<file path="src/rtl/serial_sub_full_sub.sv">
// Full-subtract cell for the bit-serial subtractor.
// It is built from two half subtractors. The borrows from the two stages
// are ORed together to form the cell's borrow out.

module half_sub (
  input  logic i_x,
  input  logic i_y,
  output logic o_d,
  output logic o_b
);

  assign o_d = i_x ^ i_y;
  assign o_b = ~i_x & i_y;

endmodule

module full_sub (
  input  logic a,
  input  logic b,
  input  logic bin,
  output logic d,
  output logic bout
);

  logic w_d1;
  logic w_b1;
  logic w_b2;

  half_sub u_hs0 (
    .i_x (a),
    .i_y (b),
    .o_d (w_d1),
    .o_b (w_b1)
  );

  half_sub u_hs1 (
    .i_x (w_d1),
    .i_y (bin),
    .o_d (d),
    .o_b (w_b2)
  );

  assign bout = w_b1 | w_b2;

endmodule

</file>
<file path="src/rtl/serial_sub.sv">
// Bit-serial subtractor. It computes (a - b) mod 2^WIDTH one bit per clock,
// starting with the LSB.
// The operands are latched on the accept edge. The result is then built up
// over WIDTH RUN edges and held in DONE until the consumer takes it.
//
// state | meaning
// IDLE  | waiting for an operand pair (in_ready = 1)
// RUN   | processing one bit per edge, LSB first
// DONE  | result valid, held until out_ready

module serial_sub #(
  parameter int WIDTH = 8
) (
  input  logic             clk,
  input  logic             rst,
  input  logic             in_valid,
  output logic             in_ready,
  input  logic [WIDTH-1:0] a,
  input  logic [WIDTH-1:0] b,
  output logic             out_valid,
  input  logic             out_ready,
  output logic [WIDTH-1:0] diff,
  output logic             brow
);

  localparam int CW = $clog2(WIDTH + 1);
  localparam logic [CW-1:0] LAST_CNT = CW'(WIDTH - 1);

  typedef enum logic [1:0] {
    IDLE = 2'd0,
    RUN  = 2'd1,
    DONE = 2'd2
  } state_t;

  state_t           r_state;
  state_t           w_state_nxt;
  logic [WIDTH-1:0] r_a_sr;
  logic [WIDTH-1:0] r_b_sr;
  logic [WIDTH-1:0] r_diff;
  logic [WIDTH-1:0] w_diff_shift;
  logic             r_borrow;
  logic             r_brow;
  logic [CW-1:0]    r_cnt;
  logic             w_d;
  logic             w_bout;
  logic             w_accept;
  logic             w_last;

  assign w_accept = in_valid && (r_state == IDLE);
  assign w_last   = (r_cnt == LAST_CNT);

  full_sub u_full_sub (
    .a    (r_a_sr[0]),
    .b    (r_b_sr[0]),
    .bin  (r_borrow),
    .d    (w_d),
    .bout (w_bout)
  );

  // Next-state decode: accept, finish after the last bit, release on handshake.
  always_comb begin
    w_state_nxt = r_state;
    case (r_state)
      IDLE:    if (in_valid) w_state_nxt = RUN;
      RUN:     if (w_last) w_state_nxt = DONE;
      DONE:    if (out_ready) w_state_nxt = IDLE;
      default: w_state_nxt = IDLE;
    endcase
  end

  // Shift diff right and place the new bit at the MSB.
  // Written this way so that it also works when WIDTH is 1.
  always_comb begin
    w_diff_shift = r_diff >> 1;
    w_diff_shift[WIDTH-1] = w_d;
  end

  // State register.
  always_ff @(posedge clk or posedge rst) begin
    if (rst) r_state <= IDLE;
    else     r_state <= w_state_nxt;
  end

  // Datapath: load on accept, then do one full-subtract step per RUN edge.
  always_ff @(posedge clk or posedge rst) begin
    if (rst) begin
      r_a_sr   <= '0;
      r_b_sr   <= '0;
      r_diff   <= '0;
      r_borrow <= 1'b0;
      r_brow   <= 1'b0;
      r_cnt    <= '0;
    end else if (w_accept) begin
      r_a_sr   <= a;
      r_b_sr   <= b;
      r_diff   <= '0;
      r_borrow <= 1'b0;
      r_cnt    <= '0;
    end else if (r_state == RUN) begin
      r_a_sr   <= r_a_sr >> 1;
      r_b_sr   <= r_b_sr >> 1;
      r_diff   <= w_diff_shift;
      r_borrow <= w_bout;
      r_cnt    <= r_cnt + CW'(1);
      if (w_last) r_brow <= w_bout;
    end
  end

  assign in_ready  = (r_state == IDLE);
  assign out_valid = (r_state == DONE);
  assign diff      = r_diff;
  assign brow      = r_brow;

endmodule

</file>
<file path="config.mk">
export PLATFORM = ihp-sg13g2
export DESIGN_NAME = serial_sub
export DESIGN_NICKNAME = d
export VERILOG_FILES = /design/src/rtl/serial_sub_full_sub.sv /design/src/rtl/serial_sub.sv
export SDC_FILE = /design/constraint.sdc
export NUM_CORES = 1
export LEC_CHECK = 0
export BUFFER_PORTS_ARGS = -buffer_cell sg13g2_buf_2
export CORE_UTILIZATION = 36
export DETAILED_ROUTE_END_ITERATION = 10
export GPL_ROUTABILITY_DRIVEN = 0
export GPL_TIMING_DRIVEN = 0
export PLACE_DENSITY = 0.7
export SLEW_MARGIN = 20
export SYNTH_ARGS = -nofsm -noshare
export SYNTH_HDL_FRONTEND = slang
export SYNTH_SLANG_ARGS = --single-unit
</file>
<file path="constraint.sdc">
create_clock -name clk -period 1 [get_ports clk]
set_input_delay 0.15 -clock clk [delete_from_list [all_inputs] [get_ports clk]]
set_output_delay 0.15 -clock clk [all_outputs]
set_load 0.005 [all_outputs]
</file>
<file path="ihp-sg13g2_excerpts/config.mk">
# Some lines of ihp-sg13g2/config.mk
# The design's config.mk overrides what is set with ?=.
export DONT_USE_CELLS += \
sg13g2_lgcp_1 \
sg13g2_sighold \
sg13g2_slgcp_1 \
sg13g2_dfrbp_2
export CORE_MARGIN ?= 17.5
export PLACE_DENSITY ?= 0.65
export MIN_ROUTING_LAYER    ?= Metal2
export MAX_ROUTING_LAYER    ?= Metal5
</file>
<file path="ihp-sg13g2_excerpts/tech.lef">
# Some lines of ihp-sg13g2/lef/sg13g2_tech.lef
LAYER Metal2
  TYPE ROUTING ;
  DIRECTION VERTICAL ;
  PITCH 0.48 ;
  WIDTH 0.20 ;
END Metal2
LAYER Metal3
  TYPE ROUTING ;
  DIRECTION HORIZONTAL ;
  PITCH 0.42 ;
  WIDTH 0.20 ;
END Metal3
LAYER Metal4
  TYPE ROUTING ;
  DIRECTION VERTICAL ;
  PITCH 0.48 ;
  WIDTH 0.20 ;
END Metal4
LAYER Metal5
  TYPE ROUTING ;
  DIRECTION HORIZONTAL ;
  PITCH 0.42 ;
  WIDTH 0.20 ;
END Metal5
# Some lines of ihp-sg13g2/lef/sg13g2_stdcell.lef
SITE CoreSite
  CLASS CORE ;
  SIZE 0.48 BY 3.78 ;
END CoreSite
</file>
<file path="ihp-sg13g2_excerpts/setRC.tcl">
# Some lines of ihp-sg13g2/setRC.tcl
# Resistance in kohm and capacitance in pF, per um of wire. Final timing uses extracted values instead.
set_layer_rc -layer Metal2 -resistance 2.53519E-03 -capacitance 1.69121E-04
set_layer_rc -layer Metal3 -resistance 1.54329E-03 -capacitance 1.82832E-04
set_layer_rc -layer Metal4 -resistance 6.31424E-04 -capacitance 1.66454E-04
set_layer_rc -layer Metal5 -resistance 6.84051E-04 -capacitance 8.57431E-05
set_wire_rc -signal -resistance 2.07259E-03 -capacitance 1.73072E-04
set_wire_rc -clock -resistance 2.48603E-03 -capacitance 1.44812E-04
</file>
<file path="ihp-sg13g2_excerpts/cells.lib">
/* Parts of the Liberty data used for synthesis and timing (excerpt, values as in the source). It
   holds, for a selection of cell families, the type with the most total area after synthesis of run
   1. Some cells of the worst setup path after synthesis of run 1 are included. Some of that path's
   arcs have their delay table, in full. Where several tables fit an arc's edges, the slowest sets
   its delay; tables that set no delay on this path are left out. Everything else is left out. */
/* ihp-sg13g2/lib/sg13g2_stdcell_typ_1p20V_25C.lib */
library (sg13g2_stdcell_typ_1p20V_25C) {
  delay_model : table_lookup;
  capacitive_load_unit (1,pf);
  leakage_power_unit : "1pW";
  time_unit : "1ns";
  voltage_unit : "1V";
  nom_temperature : 25;
  nom_voltage : 1.2;
  operating_conditions (sg13g2_stdcell_typ_1p20V_25C) {
    process : 1;
    temperature : 25;
    voltage : 1.2;
  }
  lu_table_template (TIMING_DELAY_7x7ds1) {
    variable_1 : input_net_transition;
    variable_2 : total_output_net_capacitance;
  }
  cell (sg13g2_a22oi_1) {
    area : 10.8486;
    cell_leakage_power : 138.865;
    pin (Y) {
      direction : "output";
      function : "!((A1*A2)+(B1*B2))";
      max_capacitance : 0.3;
    }
    pin (A1) {
      direction : "input";
      capacitance : 0.00310361;
      rise_capacitance : 0.00308057;
      fall_capacitance : 0.00312665;
    }
    pin (A2) {
      direction : "input";
      capacitance : 0.00309569;
      rise_capacitance : 0.00314706;
      fall_capacitance : 0.00304433;
    }
    pin (B1) {
      direction : "input";
      capacitance : 0.00303787;
      rise_capacitance : 0.00317505;
      fall_capacitance : 0.0029007;
    }
    pin (B2) {
      direction : "input";
      capacitance : 0.00301539;
      rise_capacitance : 0.00307879;
      fall_capacitance : 0.002952;
    }
  }
  cell (sg13g2_buf_8) {
    area : 23.5872;
    pin (X) {
      direction : "output";
      function : "A";
      max_capacitance : 2.4;
      timing () {
        related_pin : "A";
        timing_sense : positive_unate;
        timing_type : combinational;
        cell_rise (TIMING_DELAY_7x7ds1) {
          index_1 ("0.0186, 0.0966, 0.174, 0.3294, 0.6408, 1.263, 2.5074");
          index_2 ("0.001, 0.1872, 0.312, 0.5184, 0.864, 1.44, 2.4");
          values ( \
            "0.0558704, 0.128711, 0.172578, 0.244419, 0.365035, 0.565099, 0.898737", \
            "0.0936785, 0.167695, 0.211413, 0.283443, 0.403843, 0.604508, 0.938082", \
            "0.118276, 0.194256, 0.23788, 0.309986, 0.430223, 0.630608, 0.964049", \
            "0.153844, 0.234287, 0.277558, 0.348997, 0.468887, 0.668695, 1.00243", \
            "0.202884, 0.292883, 0.335451, 0.406911, 0.526009, 0.725633, 1.05896", \
            "0.269509, 0.377137, 0.419155, 0.489546, 0.608051, 0.806617, 1.13888", \
            "0.359444, 0.487487, 0.536873, 0.606497, 0.725066, 0.923544, 1.25452" \
          );
        }
      }
    }
    pin (A) {
      direction : "input";
      capacitance : 0.00856578;
      rise_capacitance : 0.00870885;
      fall_capacitance : 0.00842272;
    }
  }
  cell (sg13g2_dfrbpq_1) {
    area : 48.9888;
    cell_leakage_power : 510.516;
    pin (Q) {
      direction : "output";
      function : "IQ";
      max_capacitance : 0.3;
    }
    pin (CLK) {
      direction : "input";
      capacitance : 0.00276968;
      rise_capacitance : 0.00296935;
      fall_capacitance : 0.00253673;
    }
    pin (D) {
      direction : "input";
      capacitance : 0.00141962;
      rise_capacitance : 0.00140953;
      fall_capacitance : 0.00142972;
    }
    pin (RESET_B) {
      direction : "input";
      capacitance : 0.00508666;
      rise_capacitance : 0.00509659;
      fall_capacitance : 0.00507838;
    }
    ff (IQ,IQN) {
      clear : "RESET_B'";
      clocked_on : "CLK";
      next_state : "D";
    }
  }
  cell (sg13g2_inv_1) {
    area : 5.4432;
    cell_leakage_power : 63.0032;
    pin (Y) {
      direction : "output";
      function : "!(A)";
      max_capacitance : 0.3;
    }
    pin (A) {
      direction : "input";
      capacitance : 0.00286745;
      rise_capacitance : 0.0029192;
      fall_capacitance : 0.00281571;
    }
  }
  cell (sg13g2_nand3_1) {
    area : 9.072;
    pin (Y) {
      direction : "output";
      function : "!(A*B*C)";
      max_capacitance : 0.3;
      timing () {
        related_pin : "C";
        timing_sense : negative_unate;
        timing_type : combinational;
        cell_fall (TIMING_DELAY_7x7ds1) {
          index_1 ("0.0186, 0.0966, 0.174, 0.3294, 0.6408, 1.263, 2.5074");
          index_2 ("0.001, 0.0234, 0.039, 0.0648, 0.108, 0.18, 0.3");
          values ( \
            "0.0571511, 0.192513, 0.285443, 0.439264, 0.696317, 1.12471, 1.839", \
            "0.0828929, 0.223763, 0.317191, 0.471129, 0.728545, 1.15743, 1.87152", \
            "0.099889, 0.250183, 0.344842, 0.499122, 0.756678, 1.18554, 1.8998", \
            "0.123249, 0.295429, 0.395541, 0.55316, 0.811579, 1.24064, 1.95658", \
            "0.153729, 0.37037, 0.482429, 0.65214, 0.919915, 1.35218, 2.06685", \
            "0.191117, 0.4857, 0.621321, 0.817591, 1.11162, 1.56554, 2.29138", \
            "0.248953, 0.650458, 0.832689, 1.07665, 1.42319, 1.93123, 2.70611" \
          );
        }
      }
    }
    pin (A) {
      direction : "input";
      capacitance : 0.00287977;
      rise_capacitance : 0.00291574;
      fall_capacitance : 0.0028438;
    }
    pin (B) {
      direction : "input";
      capacitance : 0.00300949;
      rise_capacitance : 0.00311491;
      fall_capacitance : 0.00290407;
    }
    pin (C) {
      direction : "input";
      capacitance : 0.00297917;
      rise_capacitance : 0.00310025;
      fall_capacitance : 0.00285809;
    }
  }
  cell (sg13g2_o21ai_1) {
    area : 9.072;
    cell_leakage_power : 126.64;
    pin (Y) {
      direction : "output";
      function : "!((A1+A2)*B1)";
      max_capacitance : 0.3;
    }
    pin (A1) {
      direction : "input";
      capacitance : 0.00337155;
      rise_capacitance : 0.00346418;
      fall_capacitance : 0.00327892;
    }
    pin (A2) {
      direction : "input";
      capacitance : 0.0033406;
      rise_capacitance : 0.00352754;
      fall_capacitance : 0.00315366;
    }
    pin (B1) {
      direction : "input";
      capacitance : 0.00320963;
      rise_capacitance : 0.00329962;
      fall_capacitance : 0.00311964;
    }
  }
  cell (sg13g2_xor2_1) {
    area : 14.5152;
    pin (X) {
      direction : "output";
      function : "(A^B)";
      max_capacitance : 0.3;
      timing () {
        related_pin : "B";
        timing_sense : positive_unate;
        timing_type : combinational;
        when : "!A";
        cell_fall (TIMING_DELAY_7x7ds1) {
          index_1 ("0.0186, 0.0966, 0.174, 0.3294, 0.6408, 1.263, 2.5074");
          index_2 ("0.001, 0.0234, 0.039, 0.0648, 0.108, 0.18, 0.3");
          values ( \
            "0.0809645, 0.141876, 0.177067, 0.234528, 0.330408, 0.490294, 0.756544", \
            "0.112178, 0.174534, 0.210026, 0.267472, 0.363279, 0.522967, 0.78912", \
            "0.133433, 0.197358, 0.233275, 0.290774, 0.386687, 0.546587, 0.812502", \
            "0.163567, 0.230612, 0.266597, 0.324382, 0.420676, 0.5805, 0.846538", \
            "0.203263, 0.277128, 0.313833, 0.37142, 0.467291, 0.6271, 0.893498", \
            "0.253888, 0.337879, 0.376417, 0.43392, 0.530161, 0.689753, 0.955462", \
            "0.313236, 0.417072, 0.460775, 0.52154, 0.618794, 0.779204, 1.04564" \
          );
        }
      }
    }
    pin (A) {
      direction : "input";
      capacitance : 0.00574527;
      rise_capacitance : 0.00581365;
      fall_capacitance : 0.00567688;
    }
    pin (B) {
      direction : "input";
      capacitance : 0.00513561;
      rise_capacitance : 0.00521677;
      fall_capacitance : 0.00505445;
    }
  }
}
</file>
# Cells and area after synthesis of run 1, for the excerpt's cell types
synth_cells_by_type:
  columns: ["cell", "count", "total_area_um2"]
  rows:
  - ["dfrbpq_1", 32, 1567.6]
  - ["o21ai_1", 30, 272.2]
  - ["a22oi_1", 14, 151.9]
  - ["inv_1", 26, 141.5]
  - ["nand3_1", 13, 117.9]
  - ["buf_8", 4, 94.3]
  - ["xor2_1", 1, 14.5]
  - ["other types (15)", 27, 281.2]
  - ["all cells", 147, 2641.2]

# Slew, load and delay along the worst setup path after synthesis of run 1
# No wires, ideal clock.
synth_launch:
  path_kind: "reg2reg"
  launch_clk_at_ns: 0.0000
synth_arcs:
  columns: ["cell", "pins", "edges", "input_transition_ns", "load_cap_pF", "arc_delay_ns", "t_out_ns"]
  rows:
  - ["dfrbpq_1", "CLK->Q", "rise->rise", 0.0000, 0.0207, 0.2045, 0.2045]
  - ["nor2b_2", "B_N->Y", "rise->rise", 0.0926, 0.0087, 0.1375, 0.3420]
  - ["buf_8", "A->X", "rise->rise", 0.0603, 0.0364, 0.0900, 0.4320]
  - ["nand3_1", "C->Y", "rise->fall", 0.0332, 0.0050, 0.0867, 0.5187]
  - ["xor2_1", "B->X", "fall->fall", 0.0728, 0.0028, 0.1077, 0.6264]
  - ["nor2_1", "B->Y", "fall->rise", 0.0476, 0.0014, 0.0464, 0.6728]
synth_capture:
  t_arrival_ns: 0.6728
  required_ns: 0.8789
  setup_slack_ns: 0.2060

==> results of run 1 <==
worst reg2reg max path: stages, from the launching register on:
cell and delay [ps]:
dfrbpq_2 210, nor2_2 90, and2_1 110, buf_4 110, buf_8 80, buf_4 100, a22oi_1 60, o21ai_1 50
per-layer routing:
metal   up-vias  track usage [%]  wire length (um)
Metal5        -                0                 0
Metal4        0                0               114
Metal3       19            7.665              2060
Metal2      482            13.00              2691
Metal1      625                -                 -
report_power, final:
part           switching (uW)  internal [uW]
combinational             694            724
sequential                210           2510
clock                     296            328
state kept, by name, summed over array words and instances, names as in the netlist:
| signal | flops |
|---|---|
| brow | 1 |
| diff | 8 |
| r_a_sr | 8 |
| r_b_sr | 8 |
| r_borrow | 1 |
| r_cnt | 4 |
| r_state | 2 |
cells in the final DEF (no fill, tap or decap), types with 2 or more instances in the layout:
cell type / n
nand2_1: 3
inv_1: 26
nand2_2: 4
buf_2: 34
nor2b_1: 2
nor2_1: 4
nand2b_1: 2
dfrbpq_1: 30
buf_4: 13
a22oi_1: 14
buf_1: 7
dfrbpq_2: 2
buf_8: 6
o21ai_1: 30
nand3_1: 13
cells by family (layout without fill, tap and decap cells):
family	count (synthesis)	in the layout	share of synthesized area [%]
AND/OR/NAND/NOR	33	33	11.40
AO/OA/AOI/OAI	45	45	16.54
XOR/XNOR	2	2	1.099
buffers and inverters	34	86	10.92
multiplexers	1	1	0.6870
flip-flops	32	32	59.35
layout make-up:
cell class                 instances  share of cell area (%)
timing repair buffer              43                   12.91
inverter                          26                   4.434
clock buffer                       9                   4.093
multi-input combinational         81                   24.73
buffer                             8                   4.605
sequential                        32                   49.23
worst max path at each step:
stage	start	to	slack (ps)
floorplan	rst	brow	90
global route	r_state[0]	r_b_sr[6]	-0.7
CTS	r_state[1]	r_b_sr[6]	10
detailed placement	r_state[0]	r_b_sr[4]	-240
global placement	rst	r_b_sr[2]	-200
finish	r_state[1]	r_b_sr[4]	70
metrics by stage:
stage          TNS [ps]  util (%)  std cells  total power, uW  hold slack (ps)
4_1_cts               0     44.61        198             4727            99.24
2_1_floorplan         0         -        147             3592            260.3
3_3_place_gp      -6247     41.24        177             3960            277.2
6_report              0     45.17        199             4762            102.9
5_1_grt         -0.7229     45.17        199             5068            99.26
3_5_place_dp      -2756     42.48        189             4056            284.5
what timing repair did:
action | CTS | global route
setup endpoints to repair | 11 | 18
gates resized for setup | 7 | 7
hold buffers | 0 | 0
setup buffers | 0 | 1
pin swaps | 0 | 2
==> results.yml, run 1 <==
worst_setup_path:
  crit_fanout: 8
  r2r_start: "r_state[1]"
  cp_slowest_cell: "dfrbpq_2"
  crit_family: "buffers and inverters"
  critPathCaptureType: "flip-flop"
  start_kind: "flip-flop"
  reg2reg_slack_ps: 70
  cp_common_cell: "buf_4"
  cpPeakStageDelay_ps: 210
  worst-path-stages: 7
  critPathBufInv: 3
  required_ps: 1090
  r2r-end: "r_b_sr[4]"
  cp_data_arrival_time_ps: 1020
  path_class: "flip-flop to flip-flop"
  reg2reg_depth: 7
  crit_chain: "nor2_2, and2_1, buf_4, buf_8, buf_4, a22oi_1, o21ai_1"
sta:
  clock_skew_ps: 4.137
  setup_viol: 0
  worst_pin_slew_ps: 228.4
  finalCritPeriodShare_pct: 93.18
  drv_fanout: 0
  fmax_mhz: 1073
  drv_slew: 0
  worst_slack_ps: 68.17
  relSlewSlack_pct: 90.89
  fin_crit_ps: 931.8
  hold_viol: 0
synth:
  ys.warnings.count: 1
  ys.flop_type: "dfrbpq_1"
  syn_area_um2: 2642
  syn_avg_cell_area_um2: 17.97
  yosys.cell_count.top_type: "dfrbpq_1"
  synth_cell_types: 22
  synth_largest_area_cell: "dfrbpq_1"
  ys_seq_elements: 32
  synthTopCellsByCount: "dfrbpq_1, o21ai_1, inv_1"
  yosysTopAreaCellShare_pct: 59.35
  syn_inst: 147
  synth-seq-area-share_pct: 59.35
  syn-num-nets: 167
  synth.area.top_cells: "dfrbpq_1, o21ai_1, a22oi_1, inv_1, nand3_1"
place:
  dp_worst_setup_slack_ps: -235.2
  dp_hpwl_um: 3639
  placed_cell_area_um2: 3001
  portBuffers: 30
global_route:
  grt_overflow_total: 0
  grt_max_degree: 9
  grt_pass1_wl_um: 7725
  antenna_found_initial: 0
  track_usage_pct: 5.009
  grt_pass1_vias: 1249
routing:
  vias: 1126
  first_pass_iters: 4
  drc: 0
  postRouteAntennaNets: 0
  wirelength_um: 4866
  drtIter0Drc: 63
  vias_per_cell: 5.658
  wl_per_cell_um: 24.45
final_layout:
  finalInstanceArea_um2: 3192
  n_antenna_cell: 0
  layout.nets: 221
  drive_gt1_share_pct: 31.16
  multi_input_area_um2: 789.3
  synthToLayoutAreaGrowth_pct: 20.81
  regArea_um2: 1571
  fillers: 435
floorplan:
  tapCellCount: 0
  core-area_um2: 7065
  start_util_pct: 37.39
  die_h_um: 120.7
  fp.dieW_um: 120.7
  io_pins: 31
  die_area_um2: 14560
  fp-row-count: 22
clocking:
  cts_sinks: 32
  clkLatencyLatePin_ps: 220
  htreeDepth: 3
  tritoncts: "done"
  clockBufferDepth: 2
  root_buffer: "buf_4"
  path_clk_slew_ps: 40
  cts_buffers: 9
power_and_ir_drop:
  powerDensity_nw_per_um2: 1492
  peakVddDrop_uv: 13450
  p_leak_uw: 0.2594
hold_path:
  hold_depth: 3
  hold_path_class: "primary input to flip-flop"
  holdPathEnd: "r_a_sr[7]"
  hold_start: "a[7]"
status:
  status: "finished clean"
flow_run:
  cap_violations: 0
Power figures use the tool's default switching activity.
==> inputs of run 2 (changes only) <==
--- a/config.mk
+++ b/config.mk
@@ -10,7 +10,7 @@
 export DETAILED_ROUTE_END_ITERATION = 10
 export GPL_ROUTABILITY_DRIVEN = 0
 export GPL_TIMING_DRIVEN = 0
-export PLACE_DENSITY = 0.7
+export PLACE_DENSITY_LB_ADDON = 0.25
 export SLEW_MARGIN = 20
 export SYNTH_ARGS = -nofsm -noshare
 export SYNTH_HDL_FRONTEND = slang
==> run 2 against run 1 <==
Against the previous run:
- design area up 0.68%
- worst hold slack better by 1.3 ps
- highest routed layer unchanged
- setup slack better by 5.8 ps
- largest cell class unchanged
- register-to-register slack about the same
- core utilization up 0.31 points
- clock power about the same
- wire length down 1.7%
- sequential power about the same
- critical endpoint is now r_b_sr[6]
==> results.yml, run 2 (synthesis gave the netlist of run 1 again) <==
status:
  status: "finished clean"
power_and_ir_drop:
  powerDensity_nw_per_um2: 1485
  intPower_uw: 3569
  seqPwrFrac_pct: 56.9
  power_frac_comb_pct: 30.1
  switching_share_pct: 25.20
  p_leak_uw: 0.2575
  peakVddDrop_uv: 14490
  clkPwrFrac_pct: 13.1
  p_sw_uw: 1203
sta:
  finalCritPeriodShare_pct: 92.61
  hold_viol: 0
  setup_viol: 0
  tns_ps: 0
  fmax_mhz: 1080
  drv_slew: 0
  drv_fanout: 0
  clock_skew_ps: 4.261
  fin_crit_ps: 926.1
  relSlewSlack_pct: 90.70
  rsz0062_at_grt: "false"
  worst_pin_slew_ps: 233.3
floorplan:
  fp.dieW_um: 120.7
  die_area_um2: 14560
  io_pins: 31
  core-area_um2: 7065
  fp-row-count: 22
  tapCellCount: 0
  start_util_pct: 37.39
  die_h_um: 120.7
worst_setup_path:
  r2r-end: "r_b_sr[6]"
  r2r_start: "r_state[0]"
  endpoint: "r_b_sr[6]"
  cp_data_arrival_time_ps: 1010
  critPathBufInv: 4
  reg2reg_depth: 7
  crit_fanout: 8
  reg2reg_slack_ps: 70
  cpPeakStageDelay_ps: 210
  crit_start: "r_state[0]"
  path_class: "flip-flop to flip-flop"
  worst-path-stages: 7
  required_ps: 1090
  crit_chain: "nor2b_2, buf_8, buf_8, buf_8, buf_4, a22oi_1, o21ai_1"
  cp_common_cell: "buf_8"
  crit_family: "buffers and inverters"
  cp_slowest_cell: "dfrbpq_2"
  critPathCaptureType: "flip-flop"
  start_kind: "flip-flop"
routing:
  first_pass_iters: 4
  vias_per_cell: 5.842
  drc: 0
  vias: 1180
  postRouteAntennaNets: 0
  drtIter0Drc: 56
  wirelength_um: 4785
  wl_per_cell_um: 23.69
final_layout:
  drive_gt1_share_pct: 31.19
  layout.nets: 224
  synthToLayoutAreaGrowth_pct: 21.63
  final_cell_mix: "buf_2, o21ai_1, dfrbpq_1"
  mostFrequentLayoutCell: "buf_2"
  finalNonFillerCells: 202
  n_antenna_cell: 0
flow_run:
  cap_violations: 0
global_route:
  track_usage_pct: 4.852
  grt_pass1_vias: 1285
  antenna_found_initial: 0
  grt_overflow_total: 0
  grt_pass1_wl_um: 7639
  grt_max_degree: 9
hold_path:
  hold_path_class: "primary input to flip-flop"
clocking:
  cts_sinks: 32
  clkLatencyLatePin_ps: 220
  root_buffer: "buf_4"
  htreeDepth: 3
  cts_buffers: 9
  path_clk_slew_ps: 40
  tritoncts: "done"
  clockBufferDepth: 2
  holdBufCountCts: 0
place:
  dp.cells: 189
  dp_hpwl_um: 3517
  portBuffers: 30
-- run 2: cell count changes in the layout (fill, tap and decap cells not counted) --
cell / previous run / this run
buf_2: 34 / 35
and2_1: 1 / 0
buf_1: 7 / 9
nand2_1: 3 / 4
and2_2: 0 / 1
nand2_2: 4 / 3
-- run 2: per-stage QoR --
stage	hold slack [ps]	util, %	worst slack (ps)	instance area, um^2	power, uW
floorplan	260.3	-	88.14	2642	3592
finish	104.2	45.48	73.94	3213	4772
CTS	100.7	44.79	0.8950	3164	4726
detailed placement	284.9	42.48	-243.7	3001	4053
global placement	275.2	41.24	-176.6	2914	3941
global route	102.5	45.48	6.189	3213	5053
-- run 2: routing by layer --
metal / GRT usage (%) / wire length [um]
Metal5: 0 / 0
Metal4: 0 / 41
Metal3: 7.766 / 2027
Metal2: 12.15 / 2717
-- run 2: how the worst min path moves through the flow --
| stage | from | to | slack [ps] | depth (start not counted) |
|---|---|---|---|---|
| after CTS | b[7] | r_b_sr[7] | 100 | 3 |
| after global placement | diff[0] | diff[0] | 280 | 2 |
| after detailed placement | r_cnt[3] | r_cnt[3] | 280 | 2 |
| after floorplan | a[7] | r_a_sr[7] | 260 | 2 |
| final | b[7] | r_b_sr[7] | 100 | 3 |
| after global routing | b[7] | r_b_sr[7] | 100 | 3 |
-- run 2: final cells by class --
type | count | area [um^2]
clock buffer | 9 | 130.6
timing repair buffer | 46 | 426.4
multi-input combinational | 81 | 787.5
sequential | 32 | 1571
fill | 437 | 3852
buffer | 8 | 156.0
inverter | 26 | 141.5
-- run 2: worst min-delay path: cells and delay by family --
family	cells	cell delay [ps]
compound gates	1	50
buf+inv	2	90
-- run 2: timing repair --
item,CTS,global route
gates resized for setup,6,9
setup buffers,2,2
hold endpoints to repair,0,0
endpoints found under the setup margin,12,18
pin swaps,1,2
-- run 2: power by group through the flow --
stage | Combinational [uW] | Sequential [uW] | Clock [uW]
after global routing | 1610 | 2760 | 683
after CTS | 1380 | 2720 | 633
after detailed placement | 1320 | 2740 | 0
after floorplan | 909 | 2680 | 0
after global placement | 1230 | 2710 | 0
final | 1440 | 2710 | 623
